[config.mk]
export PLATFORM = ihp-sg13g2
export DESIGN_NAME = fp_accumulator
export DESIGN_NICKNAME = d
export VERILOG_FILES = /design/src/rtl/fp_accumulator.sv
export SDC_FILE = /design/constraint.sdc
export NUM_CORES = 1
export LEC_CHECK = 0
export BUFFER_PORTS_ARGS = -buffer_cell sg13g2_buf_2
export CAP_MARGIN = 5
export CORE_MARGIN = 20
export CORE_UTILIZATION = 60
export DETAILED_ROUTE_END_ITERATION = 7
export PLACE_DENSITY = 0.79
export REMOVE_ABC_BUFFERS = 1
export SLEW_MARGIN = 10
export SYNTH_ARGS = -nofsm -noshare
export SYNTH_HDL_FRONTEND = slang
export SYNTH_SLANG_ARGS = --single-unit
[constraint.sdc]
create_clock -name clk -period 4.73 [get_ports clk]
set_input_delay 0.7095 -clock clk [delete_from_list [all_inputs] [get_ports clk]]
set_output_delay 0.7095 -clock clk [all_outputs]
set_load 0.02 [all_outputs]
[src/rtl/fp_accumulator.sv]
// fp_accumulator: sequential IEEE-754 single-precision accumulator that sits
// behind FP_MULTIPLIER and sums a group of products into a running total.
// One product is processed at a time through IDLE->ALIGN->ADD->NORM->ROUND.
// Denormal inputs are treated as signed zero and exponent 255 as infinity.
// Optional build macro: FP_ACC_ROUND_EN selects round-to-nearest-even;
// without it the result is truncated toward zero.
module fp_accumulator (
  input  logic        clk,
  input  logic        rst,
  input  logic        clear,
  input  logic        in_valid,
  input  logic [31:0] in_data,
  input  logic        in_last,
  output logic        in_ready,
  output logic [31:0] acc_out,
  output logic        out_valid
);

  typedef enum logic [2:0] {
    S_IDLE  = 3'd0,
    S_ALIGN = 3'd1,
    S_ADD   = 3'd2,
    S_NORM  = 3'd3,
    S_ROUND = 3'd4
  } state_t;

  // Right shift with every shifted-out bit folded into the sticky position.
  function automatic logic [27:0] align_shift(input logic [27:0] m,
                                              input logic [7:0]  d);
    logic [27:0] mask;
    logic [27:0] sh;
    if (d >= 8'd27) begin
      align_shift = {27'd0, |m};
    end else begin
      mask        = (28'd1 << d) - 28'd1;
      sh          = m >> d;
      align_shift = {sh[27:1], sh[0] | (|(m & mask))};
    end
  endfunction

  // Number of leading zeros above the highest set bit (input must be nonzero).
  function automatic logic [4:0] lead_zeros(input logic [26:0] m);
    logic [4:0] n;
    n = 5'd0;
    for (int i = 0; i < 27; i++) begin
      if (m[i]) n = 5'(26 - i);
    end
    lead_zeros = n;
  endfunction

  // Rounding increment decision from lsb, guard, round and sticky.
  function automatic logic round_up(input logic lsb, input logic g,
                                    input logic r,   input logic s);
`ifdef FP_ACC_ROUND_EN
    round_up = g & (r | s | lsb);
`else
    // Truncation: the extra bits never cause an increment.
    round_up = 1'b0 & (lsb | g | r | s);
`endif
  endfunction

  // Control state
  state_t      state_q, state_d;
  logic [31:0] acc_q, acc_d;
  logic [31:0] acc_out_q, acc_out_d;
  logic        out_valid_q, out_valid_d;

  // Operand latch
  logic [31:0] op_q;
  logic        last_q;

  // ALIGN results
  logic        big_sign_q, big_sign_d;
  logic [7:0]  big_exp_q, big_exp_d;
  logic [27:0] big_man_q, big_man_d;
  logic        sml_sign_q, sml_sign_d;
  logic [27:0] sml_man_q, sml_man_d;
  logic        inf_q, inf_d;
  logic        inf_sign_q, inf_sign_d;
  logic        negz_q, negz_d;

  // ADD results
  logic [27:0] sum_q, sum_d;
  logic        sum_sign_q, sum_sign_d;

  // NORM results
  logic [26:0] nman_q, nman_d;
  logic [8:0]  nexp_q, nexp_d;
  logic        nzero_q, nzero_d;
  logic        nsign_q, nsign_d;

  // ROUND result
  logic [31:0] round_res;

  // ALIGN scratch
  logic        a_sign, b_sign, a_zero, b_zero, a_inf, b_inf, swap;
  logic [7:0]  a_exp, b_exp, sml_exp, diff;
  logic [27:0] a_man, b_man, sml_raw;

  // NORM scratch
  logic [4:0]        lz;
  logic [26:0]       shifted;
  logic signed [9:0] nexp_s;

  // ROUND scratch
  logic        inc;
  logic [24:0] rsum;
  logic [22:0] rfrac;
  logic [8:0]  rexp;

  assign in_ready  = (state_q == S_IDLE);
  assign acc_out   = acc_out_q;
  assign out_valid = out_valid_q;

  // Next-state and accumulator/output update decisions.
  always_comb begin
    state_d     = state_q;
    acc_d       = acc_q;
    acc_out_d   = acc_out_q;
    out_valid_d = 1'b0;
    case (state_q)
      S_IDLE:  if (in_valid) state_d = S_ALIGN;
      S_ALIGN: state_d = S_ADD;
      S_ADD:   state_d = S_NORM;
      S_NORM:  state_d = S_ROUND;
      S_ROUND: begin
        state_d = S_IDLE;
        if (last_q) begin
          acc_d       = 32'd0;
          acc_out_d   = round_res;
          out_valid_d = 1'b1;
        end else begin
          acc_d = round_res;
        end
      end
      default: state_d = S_IDLE;
    endcase
  end

  // Control registers: reset beats clear beats normal operation.
  always_ff @(posedge clk) begin
    if (rst) begin
      state_q     <= S_IDLE;
      acc_q       <= 32'd0;
      acc_out_q   <= 32'd0;
      out_valid_q <= 1'b0;
    end else if (clear) begin
      state_q     <= S_IDLE;
      acc_q       <= 32'd0;
      out_valid_q <= 1'b0;
    end else begin
      state_q     <= state_d;
      acc_q       <= acc_d;
      acc_out_q   <= acc_out_d;
      out_valid_q <= out_valid_d;
    end
  end

  // Capture the product and its group-end flag on the handshake.
  always_ff @(posedge clk) begin
    if (state_q == S_IDLE && in_valid) begin
      op_q   <= in_data;
      last_q <= in_last;
    end
  end

  // ALIGN: unpack both operands, order by exponent, shift the smaller one.
  always_comb begin
    a_sign = acc_q[31];
    a_exp  = acc_q[30:23];
    b_sign = op_q[31];
    b_exp  = op_q[30:23];
    a_zero = (a_exp == 8'd0);
    b_zero = (b_exp == 8'd0);
    a_inf  = (a_exp == 8'hFF);
    b_inf  = (b_exp == 8'hFF);
    a_man  = a_zero ? 28'd0 : {2'b01, acc_q[22:0], 3'b000};
    b_man  = b_zero ? 28'd0 : {2'b01, op_q[22:0], 3'b000};
    swap   = (b_exp > a_exp);

    big_sign_d = swap ? b_sign : a_sign;
    big_exp_d  = swap ? b_exp  : a_exp;
    big_man_d  = swap ? b_man  : a_man;
    sml_sign_d = swap ? a_sign : b_sign;
    sml_exp    = swap ? a_exp  : b_exp;
    sml_raw    = swap ? a_man  : b_man;
    diff       = big_exp_d - sml_exp;
    sml_man_d  = align_shift(sml_raw, diff);

    // Opposite infinities resolve to +Inf; otherwise the infinite sign wins.
    inf_d      = a_inf | b_inf;
    inf_sign_d = (a_inf & b_inf) ? (a_sign & b_sign) : (a_inf ? a_sign : b_sign);
    negz_d     = a_zero & b_zero & a_sign & b_sign;
  end

  // ADD: magnitude add or subtract, keeping the result non-negative.
  always_comb begin
    if (big_sign_q == sml_sign_q) begin
      sum_d      = big_man_q + sml_man_q;
      sum_sign_d = big_sign_q;
    end else if (sml_man_q > big_man_q) begin
      sum_d      = sml_man_q - big_man_q;
      sum_sign_d = sml_sign_q;
    end else begin
      sum_d      = big_man_q - sml_man_q;
      sum_sign_d = big_sign_q;
    end
  end

  // NORM: fix carry-out or leading zeros, flush underflow to signed zero.
  always_comb begin
    lz      = lead_zeros(sum_q[26:0]);
    shifted = sum_q[26:0] << lz;
    nexp_s  = $signed({2'b00, big_exp_q}) - $signed({5'b00000, lz});
    nman_d  = 27'd0;
    nexp_d  = 9'd0;
    nzero_d = 1'b0;
    nsign_d = sum_sign_q;
    if (sum_q[27]) begin
      nman_d = {sum_q[27:2], sum_q[1] | sum_q[0]};
      nexp_d = {1'b0, big_exp_q} + 9'd1;
    end else if (sum_q == 28'd0) begin
      nzero_d = 1'b1;
      nsign_d = negz_q;
    end else if (nexp_s <= 10'sd0) begin
      nzero_d = 1'b1;
    end else begin
      nman_d = shifted;
      nexp_d = nexp_s[8:0];
    end
  end

  // ROUND: apply rounding, re-normalise, saturate to infinity, pack.
  always_comb begin
    inc   = round_up(nman_q[3], nman_q[2], nman_q[1], nman_q[0]);
    rsum  = {1'b0, nman_q[26:3]} + {24'd0, inc};
    rfrac = rsum[24] ? rsum[23:1] : rsum[22:0];
    rexp  = nexp_q + {8'd0, rsum[24]};
    if (inf_q) begin
      round_res = {inf_sign_q, 8'hFF, 23'd0};
    end else if (nzero_q) begin
      round_res = {nsign_q, 31'd0};
    end else if (rexp >= 9'd255) begin
      round_res = {nsign_q, 8'hFF, 23'd0};
    end else begin
      round_res = {nsign_q, rexp[7:0], rfrac};
    end
  end

  // ALIGN -> ADD stage boundary.
  always_ff @(posedge clk) begin
    if (state_q == S_ALIGN) begin
      big_sign_q <= big_sign_d;
      big_exp_q  <= big_exp_d;
      big_man_q  <= big_man_d;
      sml_sign_q <= sml_sign_d;
      sml_man_q  <= sml_man_d;
      inf_q      <= inf_d;
      inf_sign_q <= inf_sign_d;
      negz_q     <= negz_d;
    end
  end

  // ADD -> NORM stage boundary.
  always_ff @(posedge clk) begin
    if (state_q == S_ADD) begin
      sum_q      <= sum_d;
      sum_sign_q <= sum_sign_d;
    end
  end

  // NORM -> ROUND stage boundary.
  always_ff @(posedge clk) begin
    if (state_q == S_NORM) begin
      nman_q  <= nman_d;
      nexp_q  <= nexp_d;
      nzero_q <= nzero_d;
      nsign_q <= nsign_d;
    end
  end

endmodule
=== Word-level counts from Yosys, hierarchy flattened ===
Cells that the tools add are included.

* Register bits after elaboration: 236
* Bits in latches: 0
* RAM bits: 0
* ROM bits: 0
* Input port bits: 37
* Output and inout port bits: 34
* Logic and storage cells: 124
* Memories kept: 0

* $add $sub $neg: 7
* Multipliers: 0
* Div/mod/pow operators: 0
* $lt $le $gt $ge: 5
* Equality and inequality tests: 8
* Shifts and indexed selects: 3
* Multiplexer cells: 59
* Bitwise operators: 11
* Reductions and logical operators: 10

{| class="wikitable"
|+ Operator list
! operator !! number
|-
| 5-bit two-way mux || 27
|-
| 27-bit two-way mux || 4
|-
| 26-bit two-way mux || 3
|-
| 32-bit two-way mux || 2
|-
| 31-bit two-way mux || 2
|-
| 28-bit two-way mux || 2
|-
| 28-bit OR reduction || 2
|-
| 28-bit subtractor || 2
|-
| 28-bit adder || 1
|-
| 27-bit by 28-bit bitwise AND with 28-bit output || 1
|-
| 28-bit greater-than comparator || 1
|-
| 28-bit zero test || 1
|-
| 1-bit by 8-bit left shift with 28-bit output, first input constant || 1
|-
| 27-bit by 8-bit >> shifter with 28-bit output || 1
|-
| 28-bit by 1-bit subtractor with 28-bit output, second input constant || 1
|-
| 9-bit two-way mux || 3
|-
| 27-bit by 5-bit left shift with 26-bit output || 1
|-
| 8-bit == test, second input constant || 2
|-
| 8-bit zero test || 2
|-
| 8-bit two-way mux || 2
|-
| 1-bit two-way mux || 12
|-
| 3-bit one-hot mux with 4 select lines || 1
|-
| 8-bit by 1-bit adder with 9-bit output, second input constant || 1
|-
| 9-bit by 8-bit >= comparator with 1-bit output, second input constant || 1
|-
| other kinds (19) || 27
|}

=== Depth between registers and ports, before layout ===
Gate-level depths: netlist of run 1.

* Depth after elaboration: 32
* Mapped depth: 22
* Depth with buffers taken out: 13

=== Worst setup path before layout of run 1 ===
Ideal clock, no wire load.

* Path type: register -> register
* Start: register big_man_q[13]
* End: register sum_q[23]
* Setup time: 0.119 ns
* Arrival: 2.202 ns
* Slack: 2.409 ns
* Stages on the path, launching flop included: 17
* Clock period less this slack: 2.321 ns
* Cell sequence: dfrbpq_1 -> buf_1 -> xor2_1 -> or4_1 -> buf_1 -> nand2b_1 -> nor4_1 -> a221oi_1 -> o21ai_1 -> nor4_1 -> nor4_2 -> buf_8 -> mux2_1 -> a221oi_1 -> mux2_1 -> xnor2_1 -> mux2_1

* Cells in the longest elaborated chain, start to end: 3
* Elaborated cells between the ends (all ways): 6

{| class="wikitable"
|+ Ends and longest elaborated chain
! item !! RTL line !! text
|-
| start, declared || 75 || <nowiki>logic [27:0] big_man_q, big_man_d;</nowiki>
|-
| start signal, assigned || 255 || <nowiki>big_man_q <= big_man_d;</nowiki>
|-
| 28-bit subtractor, or another cell as far along || 205 || <nowiki>sum_d = big_man_q - sml_man_q;</nowiki>
|-
| 28-bit two-way mux || 201 || <nowiki>end else if (sml_man_q > big_man_q) begin</nowiki>
|-
| 28-bit two-way mux * || 198 || <nowiki>if (big_sign_q == sml_sign_q) begin</nowiki>
|-
| end signal, assigned || 267 || <nowiki>sum_q <= sum_d;</nowiki>
|-
| end, declared || 83 || <nowiki>logic [27:0] sum_q, sum_d;</nowiki>
|}

Mark *: on every way between the ends. The rest lies on a longest branch, timed or not.
A chain may end at the register's enable or synchronous reset.

=== Final worst setup path of run 1 ===
* Start: register op_q[28]
* End: register sml_man_q[9]

* Cells in the longest elaborated chain, start to end: 4
* Elaborated cells between the ends (all ways): 9

{| class="wikitable"
|+ Ends and longest elaborated chain
! item !! RTL line !! text
|-
| start, declared || 69 || <nowiki>logic [31:0] op_q;</nowiki>
|-
| start signal, assigned || 162 || <nowiki>op_q <= in_data;</nowiki>
|-
| 8-bit greater-than comparator or 8-bit zero test (tied branches) || 179, 174 ||
|-
| 8-bit two-way mux, or another cell as far along || 182 || <nowiki>big_exp_d = swap ? b_exp : a_exp;</nowiki>
|-
| 8-bit subtractor or 27-bit two-way mux (tied branches) || 187, 186 ||
|-
| 27-bit by 8-bit >> shifter with 28-bit output or 8-bit by 5-bit >= comparator with 1-bit output (tied branches) || 36, 32 ||
|-
| end signal, assigned || 257 || <nowiki>sml_man_q <= sml_man_d;</nowiki>
|-
| end, declared || 77 || <nowiki>logic [27:0] sml_man_q, sml_man_d;</nowiki>
|}

Several ways; a longest one is shown, not always the timed one.

==> impl_metrics.json, run 1 <==
{
  "taps": 0,
  "status": "completed",
  "peakVddDrop_mv": 11.6,
  "wl_metal4_um": 7330,
  "dieHeight_um": 279,
  "tritoncts": "built",
  "num_vias": 19100,
  "gp_congestion": 0.559,
  "ys_seq_area_share_pct": 32.6,
  "drt_first_pass_iters": 5,
  "io_buffers": 70,
  "syn_area_per_cell_um2": 13.4,
  "comb_power_share_pct": 42.2,
  "grt_pass1_wl_um": 122000,
  "reg2reg_to": "sml_man_q[9]$_SDFFCE_PP0P_",
  "cts_buffer_depth": 3,
  "ctsHoldBuffers": 0,
  "period_needed_ns": 3.34,
  "clock-root-buffer": "buf_8",
  "fin_setup_tns_ns": 0,
  "area.growth.synth_to_final_pct": 7.99,
  "cts_resized": 0,
  "n_fill_cell": 2900,
  "r2r_setup_slack_ns": 1.39,
  "pwr-share-clk_pct": 19.7,
  "core_um2": 55900,
  "routed_wl_um": 80300,
  "rsz0062_at_grt": "no",
  "swShare_pct": 33.9,
  "cts_setup_buffers": 0,
  "grt_pass1_vias": 17798,
  "path_clk_slew_ns": 0.03,
  "cts_sinks": 228,
  "postSynthCellCount": 2544,
  "drt_iter0_drc": 1688,
  "multi_input_area_um2": 19900,
  "ys_seq_elements": 228,
  "leakage_uw": 1.36,
  "layout_setup_ws_ns": 1.39,
  "cp_max_fo": 8,
  "hold_ws_ns": 0.290,
  "final_nets": 2787,
  "rows": 62,
  "dp.cells": 2710,
  "power_density_nw_per_um2": 235,
  "fanout_violations": 0,
  "grt_usage_pct": 13.3,
  "slew_headroom_pct": 59.3,
  "power_frac_seq_pct": 38.1,
  "critPathKind": "reg -> reg",
  "ioPinCount": 71,
  "syn_area_um2": 34200,
  "finClkSkew_ns": 0.0187,
  "finalSetupViolations": 0,
  "seqCellArea_um2": 11200,
  "grt_start_max_net_pins": 9,
  "max-cap-violations": 0,
  "dp_hpwl_um": 65600,
  "htree_levels": 3,
  "drc": 0,
  "synth_cell_types": 37,
  "overflow": 0,
  "slew_violations": 0,
  "pre_cts_slack_ns": 1.56,
  "grt_antenna_before_repair": 0,
  "wl_metal3_um": 35400,
  "stdcell_count": 2752,
  "min_path_type": "reg -> reg",
  "critPathCaptureType": "register",
  "wire_per_inst_um": 29.2,
  "p_switching_uw": 2940,
  "worst_pin_slew_ns": 1.02,
  "synth.yosys.warnings": 1,
  "cp.required_ns": 4.89,
  "crit_start": "op_q[28]$_DFFE_PP_",
  "intPower_uw": 5750,
  "reg2regPathDepth": 14,
  "period_share_pct": 70.5,
  "detail-route-antenna-nets": 0,
  "critPathLaunchType": "register",
  "endpoint": "sml_man_q[9]$_SDFFCE_PP0P_",
  "max_freq_mhz": 300,
  "dieArea_um2": 77700,
  "diodes": 0,
  "power_uw": 8690,
  "arrival_ns": 3.50,
  "initial_core_util_pct": 61.2,
  "clk_latency_ns": 0.30,
  "metal2_length_um": 37400,
  "drive_gt1_share_pct": 4.51,
  "hold_viol": 0,
  "cts_buffers": 38,
  "via_per_inst": 6.94,
  "r2r_start": "op_q[28]$_DFFE_PP_",
  "die-width_um": 279
}
-- synth_stat cells --
master	instances	share of area, %
nand2_1	298	6.3
o21ai_1	286	7.6
buf_1	255	5.4
dfrbpq_1	228	33
nor2_1	228	4.8
a21oi_1	179	4.7
mux2_1	139	7.4
nand3_1	102	2.7
inv_1	87	1.4
a22oi_1	79	2.5
and2_1	70	1.9
nor3_1	64	1.7
nand2b_1	59	1.6
buf_2	57	1.5
xnor2_1	51	2.2
a21o_1	50	1.9
a221oi_1	47	2.0
nor2b_1	39	1.0
mux4_1	35	3.9
or2_1	34	0.90
nand4_1	31	0.99
nor4_1	25	0.80
xor2_1	22	0.93
and3_1	19	0.71
buf_4	12	0.51
or3_1	12	0.45
nand3b_1	9	0.33
buf_8	6	0.41
and4_1	5	0.21
or4_1	4	0.17
a21oi_2	3	0.13
nor3_2	3	0.14
nor4_2	2	0.13
inv_2	1	0.021
nand2_2	1	0.032
nor2b_2	1	0.037
tiehi	1	0.021
-- flip-flops by register name, indices dropped and copies added, names as in the netlist, 3 cells and up --
signal and cells:
op_q 32, nexp_q 9, state_q 3, acc_out 32
nman_q 23, sml_man_q 27, sum_q 28, big_exp_q 8
big_man_q 24, acc_q 32
-- stage by stage --
step / instance area [um^2] / utilization (%)
2_1_floorplan: 33200 / -
3_3_place_gp: 35300 / 63.1
3_5_place_dp: 35300 / 63.1
4_1_cts: 37000 / 66.1
5_1_grt: 37000 / 66.1
6_report: 37000 / 66.1
-- power groups by stage --
stage               combinational (uW)  clock [uW]  sequential (uW)
floorplan                         2780           0             3240
global placement                  3470           0             3310
detailed placement                3550           0             3330
CTS                               3560        1720             3310
global route                      3920        1790             3340
finish                            3670        1710             3310
-- metal layers --
metal	vias up	GRT usage, %	part of all wire [%]
Metal3	1149	20.9	44
Metal5	-	0.0355	0.29
Metal1	9155	-	-
Metal4	22	0.954	9.1
Metal2	8774	32.4	47
-- worst max-delay path, cell delays in order (launching register included) --
cell and delay, ns:
dfrbpq_1 0.29, nor2b_1 0.26, a221oi_1 0.11, o21ai_1 0.33, buf_1 0.25, nor2_1 0.08
a221oi_1 0.32, xor2_1 0.34, nand3b_1 0.18, a221oi_1 0.24, o21ai_1 0.13, nor3_2 0.25
and2_1 0.19, nand4_1 0.17, nand2_1 0.06
-- placed cells by master, fill, tap and decap left out, types with 79 or more instances in the layout --
cell      netlist  routed
o21ai_1       286     286
a21oi_1       179     179
tiehi           1     228
buf_1         255     198
dfrbpq_1      228     228
inv_1          87      87
mux2_1        139     139
nor2_1        228     228
nand2_1       298     298
a22oi_1        79      79
nand3_1       102     102
-- cell type report --
type / count / area share, %
clock buffer: 41 / 4.50
clock inverter: 1 / 0.0295
inverter: 88 / 1.30
multi-input combinational: 1897 / 53.8
sequential: 228 / 30.2
tie: 228 / 4.48
timing repair buffer: 269 / 5.67
-- worst min-delay path by stage --
stage,depth (start not counted),slack (ns),startpoint,endpoint
3_3_place_gp,2,0.28,sum_q[21]$_DFFE_PP_,sum_q[21]$_DFFE_PP_
3_5_place_dp,2,0.29,acc_out[0]$_SDFFE_PP0P_,acc_out[0]$_SDFFE_PP0P_
4_1_cts,2,0.29,acc_out[0]$_SDFFE_PP0P_,acc_out[0]$_SDFFE_PP0P_
6_report,2,0.29,acc_out[4]$_SDFFE_PP0P_,acc_out[4]$_SDFFE_PP0P_
2_1_floorplan,2,0.26,inf_sign_q$_DFFE_PP_,inf_sign_q$_DFFE_PP_
5_1_grt,2,0.30,acc_out[3]$_SDFFE_PP0P_,acc_out[3]$_SDFFE_PP0P_
-- cell families (layout without fill, tap and decap cells) --
kind of cell,count (synthesis),in the layout,synth area share (%)
buf+inv,418,399,9.25
xor+xnor,73,73,3.10
compound gates,644,644,18.8
mux,174,174,11.3
flops,228,228,32.6
other cells,1,228,0.0212
simple gates,1006,1006,24.9
Note: power is estimated with default switching activity, not from simulation.
==> run 2: changes to the inputs <==
Clock period 4.73 ns to 3.11 ns, I/O delays scaled along.
==> run 2 against run 1 <==
Cell count up 0.98%. Largest cell class unchanged. Non-clock buffer count is 27 higher. Total power is 52% higher. Routed wire length grew 0.73%.
==> impl_metrics.json, run 2 (synthesis gave the netlist of run 1 again) <==
{
  "status": "completed",
  "cpPeakStageDelay_ns": 0.28,
  "tritoncts": "built",
  "fanout_violations": 0,
  "final_common_cell": "nand2_1",
  "multi_input_area_um2": 19900,
  "metal2_length_um": 38000,
  "max-cap-violations": 0,
  "area.growth.synth_to_final_pct": 8.66,
  "max_freq_mhz": 333,
  "final_nets": 2814,
  "slew_violations": 0,
  "top_layer_used": "Metal5",
  "wire_per_inst_um": 29.1,
  "critPathSlowestCell": "dfrbpq_1",
  "cp_max_fo": 8,
  "cp.required_ns": 3.22,
  "hold_viol": 0,
  "peakVddDrop_mv": 12.3,
  "grt_usage_pct": 13.3,
  "detail-route-antenna-nets": 0,
  "routed_wl_um": 80900,
  "path_cells": "nand2b_1 > a221oi_1 > o21ai_1 > nor3_1 > a221oi_1 > buf_1 > or3_1 > a22oi_1 > buf_1 > nand2_1 > nor2_1 > nand2_1 > o21ai_1",
  "cts_sinks": 228,
  "wl_metal3_um": 35400,
  "path_clk_slew_ns": 0.03,
  "power_uw": 13200,
  "drt_first_pass_iters": 5,
  "drc": 0,
  "critPathCaptureType": "register",
  "power_density_nw_per_um2": 355,
  "finClkSkew_ns": 0.0153,
  "critPathKind": "reg -> reg",
  "dieHeight_um": 279,
  "critPathLaunchType": "register",
  "num_vias": 19234,
  "period_needed_ns": 3.00,
  "min_path_type": "reg -> reg",
  "initial_core_util_pct": 61.2,
  "htree_levels": 3,
  "rows": 62,
  "n_fill_cell": 2799,
  "reg2regPathDepth": 13,
  "ioPinCount": 71,
  "clock-root-buffer": "buf_8",
  "wl_metal4_um": 6930,
  "cts_buffers": 38,
  "taps": 0,
  "period_share_pct": 96.5,
  "dp_hpwl_um": 66200,
  "worst_pin_slew_ns": 0.501,
  "grt_pass1_wl_um": 123000,
  "overflow": 0,
  "grt_start_max_net_pins": 9,
  "finalSetupViolations": 0,
  "core_um2": 55900,
  "rsz0062_at_grt": "yes",
  "final_cell_mix": "297 x nand2_1, 286 x o21ai_1, 228 x dfrbpq_1, 228 x tiehi, 227 x nor2_1",
  "die-width_um": 279,
  "cts_buffer_depth": 3,
  "drt_iter0_drc": 1894,
  "leakage_uw": 1.37,
  "dieArea_um2": 77700,
  "via_per_inst": 6.92,
  "io_buffers": 70,
  "drive_gt1_share_pct": 4.89,
  "diodes": 0,
  "grt_pass1_vias": 17862,
  "holdPathStages": 2,
  "gp_congestion": 0.554,
  "seqCellArea_um2": 11200,
  "fin_util_pct": 66.5,
  "slew_headroom_pct": 80.0,
  "clk_latency_ns": 0.30,
  "grt_antenna_before_repair": 0,
  "arrival_ns": 3.11
}
==> run 2: area by class of cell <==
| type | count | share of cell area, % |
|---|---|---|
| multi-input combinational | 1897 | 53.5 |
| sequential | 228 | 30.0 |
| timing repair buffer | 296 | 6.21 |
| clock buffer | 41 | 4.47 |
| tie | 228 | 4.45 |
| inverter | 88 | 1.29 |
| clock inverter | 1 | 0.0293 |
==> run 2: power by group <==
| group | switching, uW | total [uW] | internal, uW |
|---|---|---|---|
| Sequential | 479 | 5070 | 4590 |
| Clock | 909 | 2620 | 1710 |
| Combinational | 3060 | 5520 | 2460 |
| Total | 4450 | 13200 | 8760 |
==> run 2: worst max-delay path: cells and delay by family, from the launching register on <==
kind | cells | cell delay [ns]
compound gates | 5 | 1.16
simple gates | 6 | 1.02
buf+inv | 2 | 0.35
flops | 1 | 0.28
==> run 2: worst paths after layout <==
check | startpoint | end | slack [ns]
worst max-delay path | acc_q[28]$_SDFFE_PP0P_ | sml_man_q[22]$_SDFFCE_PP0P_ | 0.11
worst min-delay path | sum_q[10]$_DFFE_PP_ | sum_q[10]$_DFFE_PP_ | 0.29
worst max register to register | acc_q[28]$_SDFFE_PP0P_ | sml_man_q[22]$_SDFFCE_PP0P_ | 0.11
worst min register to register | sum_q[10]$_DFFE_PP_ | sum_q[10]$_DFFE_PP_ | 0.29
==> run 2: per-layer routing <==
| layer | vias up | GRT usage, % |
|---|---|---|
| Metal1 | 9188 | - |
| Metal2 | 8838 | 32.8 |
| Metal3 | 1153 | 20.9 |
| Metal4 | 55 | 0.871 |
| Metal5 | - | 0.0755 |
==> run 2: repair_timing <==
action	in CTS	in global routing
setup endpoints to repair	0	10
setup buffers	0	5
hold buffers	0	0
gates resized for setup	0	3
==> run 2: per-stage QoR <==
step / std cells / worst slack, ns / instance area (um^2) / hold WS (ns) / TNS (ns)
after floorplan: 2441 / -1.13 / 33200 / 0.261 / -49.04
after global placement: 2732 / 0.313 / 35400 / 0.271 / 0
after detailed placement: 2732 / 0.199 / 35400 / 0.287 / 0
after CTS: 2774 / 0.195 / 37100 / 0.292 / 0
after global routing: 2779 / -0.0328 / 37200 / 0.307 / -0.0545
final: 2779 / 0.110 / 37200 / 0.289 / 0
==> run 3: changes to the inputs <==
Settings changed: MAX_ROUTING_LAYER from default to Metal4.
==> run 3 against run 2 <==
Utilization is the same. Clock power is essentially flat. Largest cell class unchanged. Maximum frequency shrank 0.69%. Register-to-register slack lost 0.02 ns. Sequential share of layout area is the same. Combinational power is essentially flat. Flip-flop and latch count is the same. Global-route usage grew 5.1 points.
==> impl_metrics.json, run 3 (synthesis gave the netlist of run 1 again) <==
{
  "die-width_um": 279,
  "drt_iter0_drc": 1666,
  "taps": 0,
  "initial_core_util_pct": 61.2,
  "hold_path.startpoint": "sum_q[10]$_DFFE_PP_",
  "clock-root-buffer": "buf_8",
  "worst_pin_slew_ns": 0.489,
  "r2r_setup_slack_ns": 0.09,
  "seqCellArea_um2": 11200,
  "clk_latency_ns": 0.30,
  "drive_gt1_share_pct": 4.89,
  "num_vias": 19240,
  "gp_congestion": 0.699,
  "dieArea_um2": 77700,
  "cts_buffers": 38,
  "arrival_ns": 3.13,
  "slew_headroom_pct": 80.5,
  "area.growth.synth_to_final_pct": 8.66,
  "n_fill_cell": 2799,
  "period_share_pct": 97.2,
  "endpoint": "sml_man_q[22]$_SDFFCE_PP0P_",
  "tritoncts": "built",
  "period_needed_ns": 3.02,
  "max-cap-violations": 0,
  "critPathLaunchType": "register",
  "core_um2": 55900,
  "final_cell_mix": "297 x nand2_1, 286 x o21ai_1, 228 x dfrbpq_1, 228 x tiehi, 227 x nor2_1",
  "multi_input_area_um2": 19900,
  "diodes": 0,
  "grt_start_max_net_pins": 9,
  "status": "completed",
  "leakage_uw": 1.37,
  "via_per_inst": 6.92,
  "finalSetupViolations": 0,
  "fanout_violations": 0,
  "reg2reg_to": "sml_man_q[22]$_SDFFCE_PP0P_",
  "drt_first_pass_iters": 5,
  "power_density_nw_per_um2": 355,
  "io_buffers": 70,
  "routed_wl_um": 81000,
  "grt_usage_pct": 18.4,
  "pre_cts_slack_ns": 0.199,
  "slew_violations": 0,
  "layout_setup_ws_ns": 0.0886,
  "reg2regPathDepth": 13,
  "grt_antenna_before_repair": 0,
  "overflow": 0,
  "max_freq_mhz": 331,
  "cp_max_fo": 8,
  "dp_hpwl_um": 66200,
  "rows": 62,
  "dieHeight_um": 279,
  "detail-route-antenna-nets": 0,
  "critPathKind": "reg -> reg",
  "place_area_um2": 35400,
  "final_common_cell": "nand2_1",
  "grt_pass1_wl_um": 123000,
  "hold_viol": 0,
  "final_area_um2": 37200,
  "min_path_type": "reg -> reg",
  "critPathCaptureType": "register",
  "drc": 0,
  "r2r_start": "acc_q[28]$_SDFFE_PP0P_",
  "crit_start": "acc_q[28]$_SDFFE_PP0P_",
  "wire_per_inst_um": 29.1,
  "ioPinCount": 71,
  "finClkSkew_ns": 0.0180,
  "cts_buffer_depth": 3,
  "peakVddDrop_mv": 12.4,
  "htree_levels": 3,
  "cp.required_ns": 3.22,
  "path_clk_slew_ns": 0.03,
  "final_nets": 2814,
  "rsz0062_at_grt": "yes",
  "cts_sinks": 228,
  "grt_pass1_vias": 17982
}
==> run 3: cell counts in the layout (fill, tap and decap cells not counted) <==
Identical to the previous run, type by type.
==> run 3: layout make-up <==
cell class                      count  area share [%]
Multi-Input combinational cell   1897            53.5
Sequential cell                   228            30.0
Timing Repair Buffer              296            6.21
Clock buffer                       41            4.47
Tie cell                          228            4.45
Inverter                           88            1.29
Clock inverter                      1          0.0293
==> run 3: per-layer routing <==
layer	share of wire (%)	wire, um	GRT usage [%]	up-vias
Metal1	-	-	-	9193
Metal2	47	37700	32.8	8885
Metal3	44	36000	21.0	1162
Metal4	8.9	7250	0.793	0
Metal5	0	0	-	-
==> run 3: worst min path at each step <==
stage | endpoint | slack, ns | cells after the start
finish | sum_q[10]$_DFFE_PP_ | 0.29 | 2
global route | sum_q[10]$_DFFE_PP_ | 0.31 | 2
CTS | sum_q[10]$_DFFE_PP_ | 0.29 | 2
detailed placement | acc_out[10]$_SDFFE_PP0P_ | 0.29 | 2
global placement | sum_q[11]$_DFFE_PP_ | 0.27 | 2
floorplan | inf_sign_q$_DFFE_PP_ | 0.26 | 2
==> run 3: report_power, final <==
group	switching, uW	internal (uW)	total, uW
Clock	910	1710	2620
Sequential	476	4590	5060
Combinational	3070	2460	5530
Total	4450	8760	13200
==> run 3: worst max-delay path: stages (launching register included) <==
cell	delay [ns]
dfrbpq_1	0.28
nand2b_1	0.20
a221oi_1	0.27
o21ai_1	0.23
nor3_1	0.16
a221oi_1	0.15
buf_1	0.18
or3_1	0.17
a22oi_1	0.26
buf_1	0.17
nand2_1	0.22
nor2_1	0.13
nand2_1	0.14
o21ai_1	0.26
==> run 3: timing repair <==
item | in CTS | in global routing
setup buffers | 0 | 5
resized for setup | 0 | 3
endpoints found under the setup margin | 0 | 10
hold buffers | 0 | 0
==> run 3: per-stage QoR <==
| step | total power, uW | hold WS [ns] | util [%] | std cells | setup TNS (ns) |
|---|---|---|---|---|---|
| detailed placement | 10400 | 0.287 | 63.4 | 2732 | 0 |
| finish | 13200 | 0.291 | 66.5 | 2779 | 0 |
| floorplan | 9050 | 0.261 | - | 2441 | -49.04 |
| global placement | 10300 | 0.271 | 63.4 | 2732 | 0 |
| global route | 13800 | 0.307 | 66.5 | 2779 | -0.0715 |
| CTS | 13000 | 0.292 | 66.4 | 2774 | 0 |
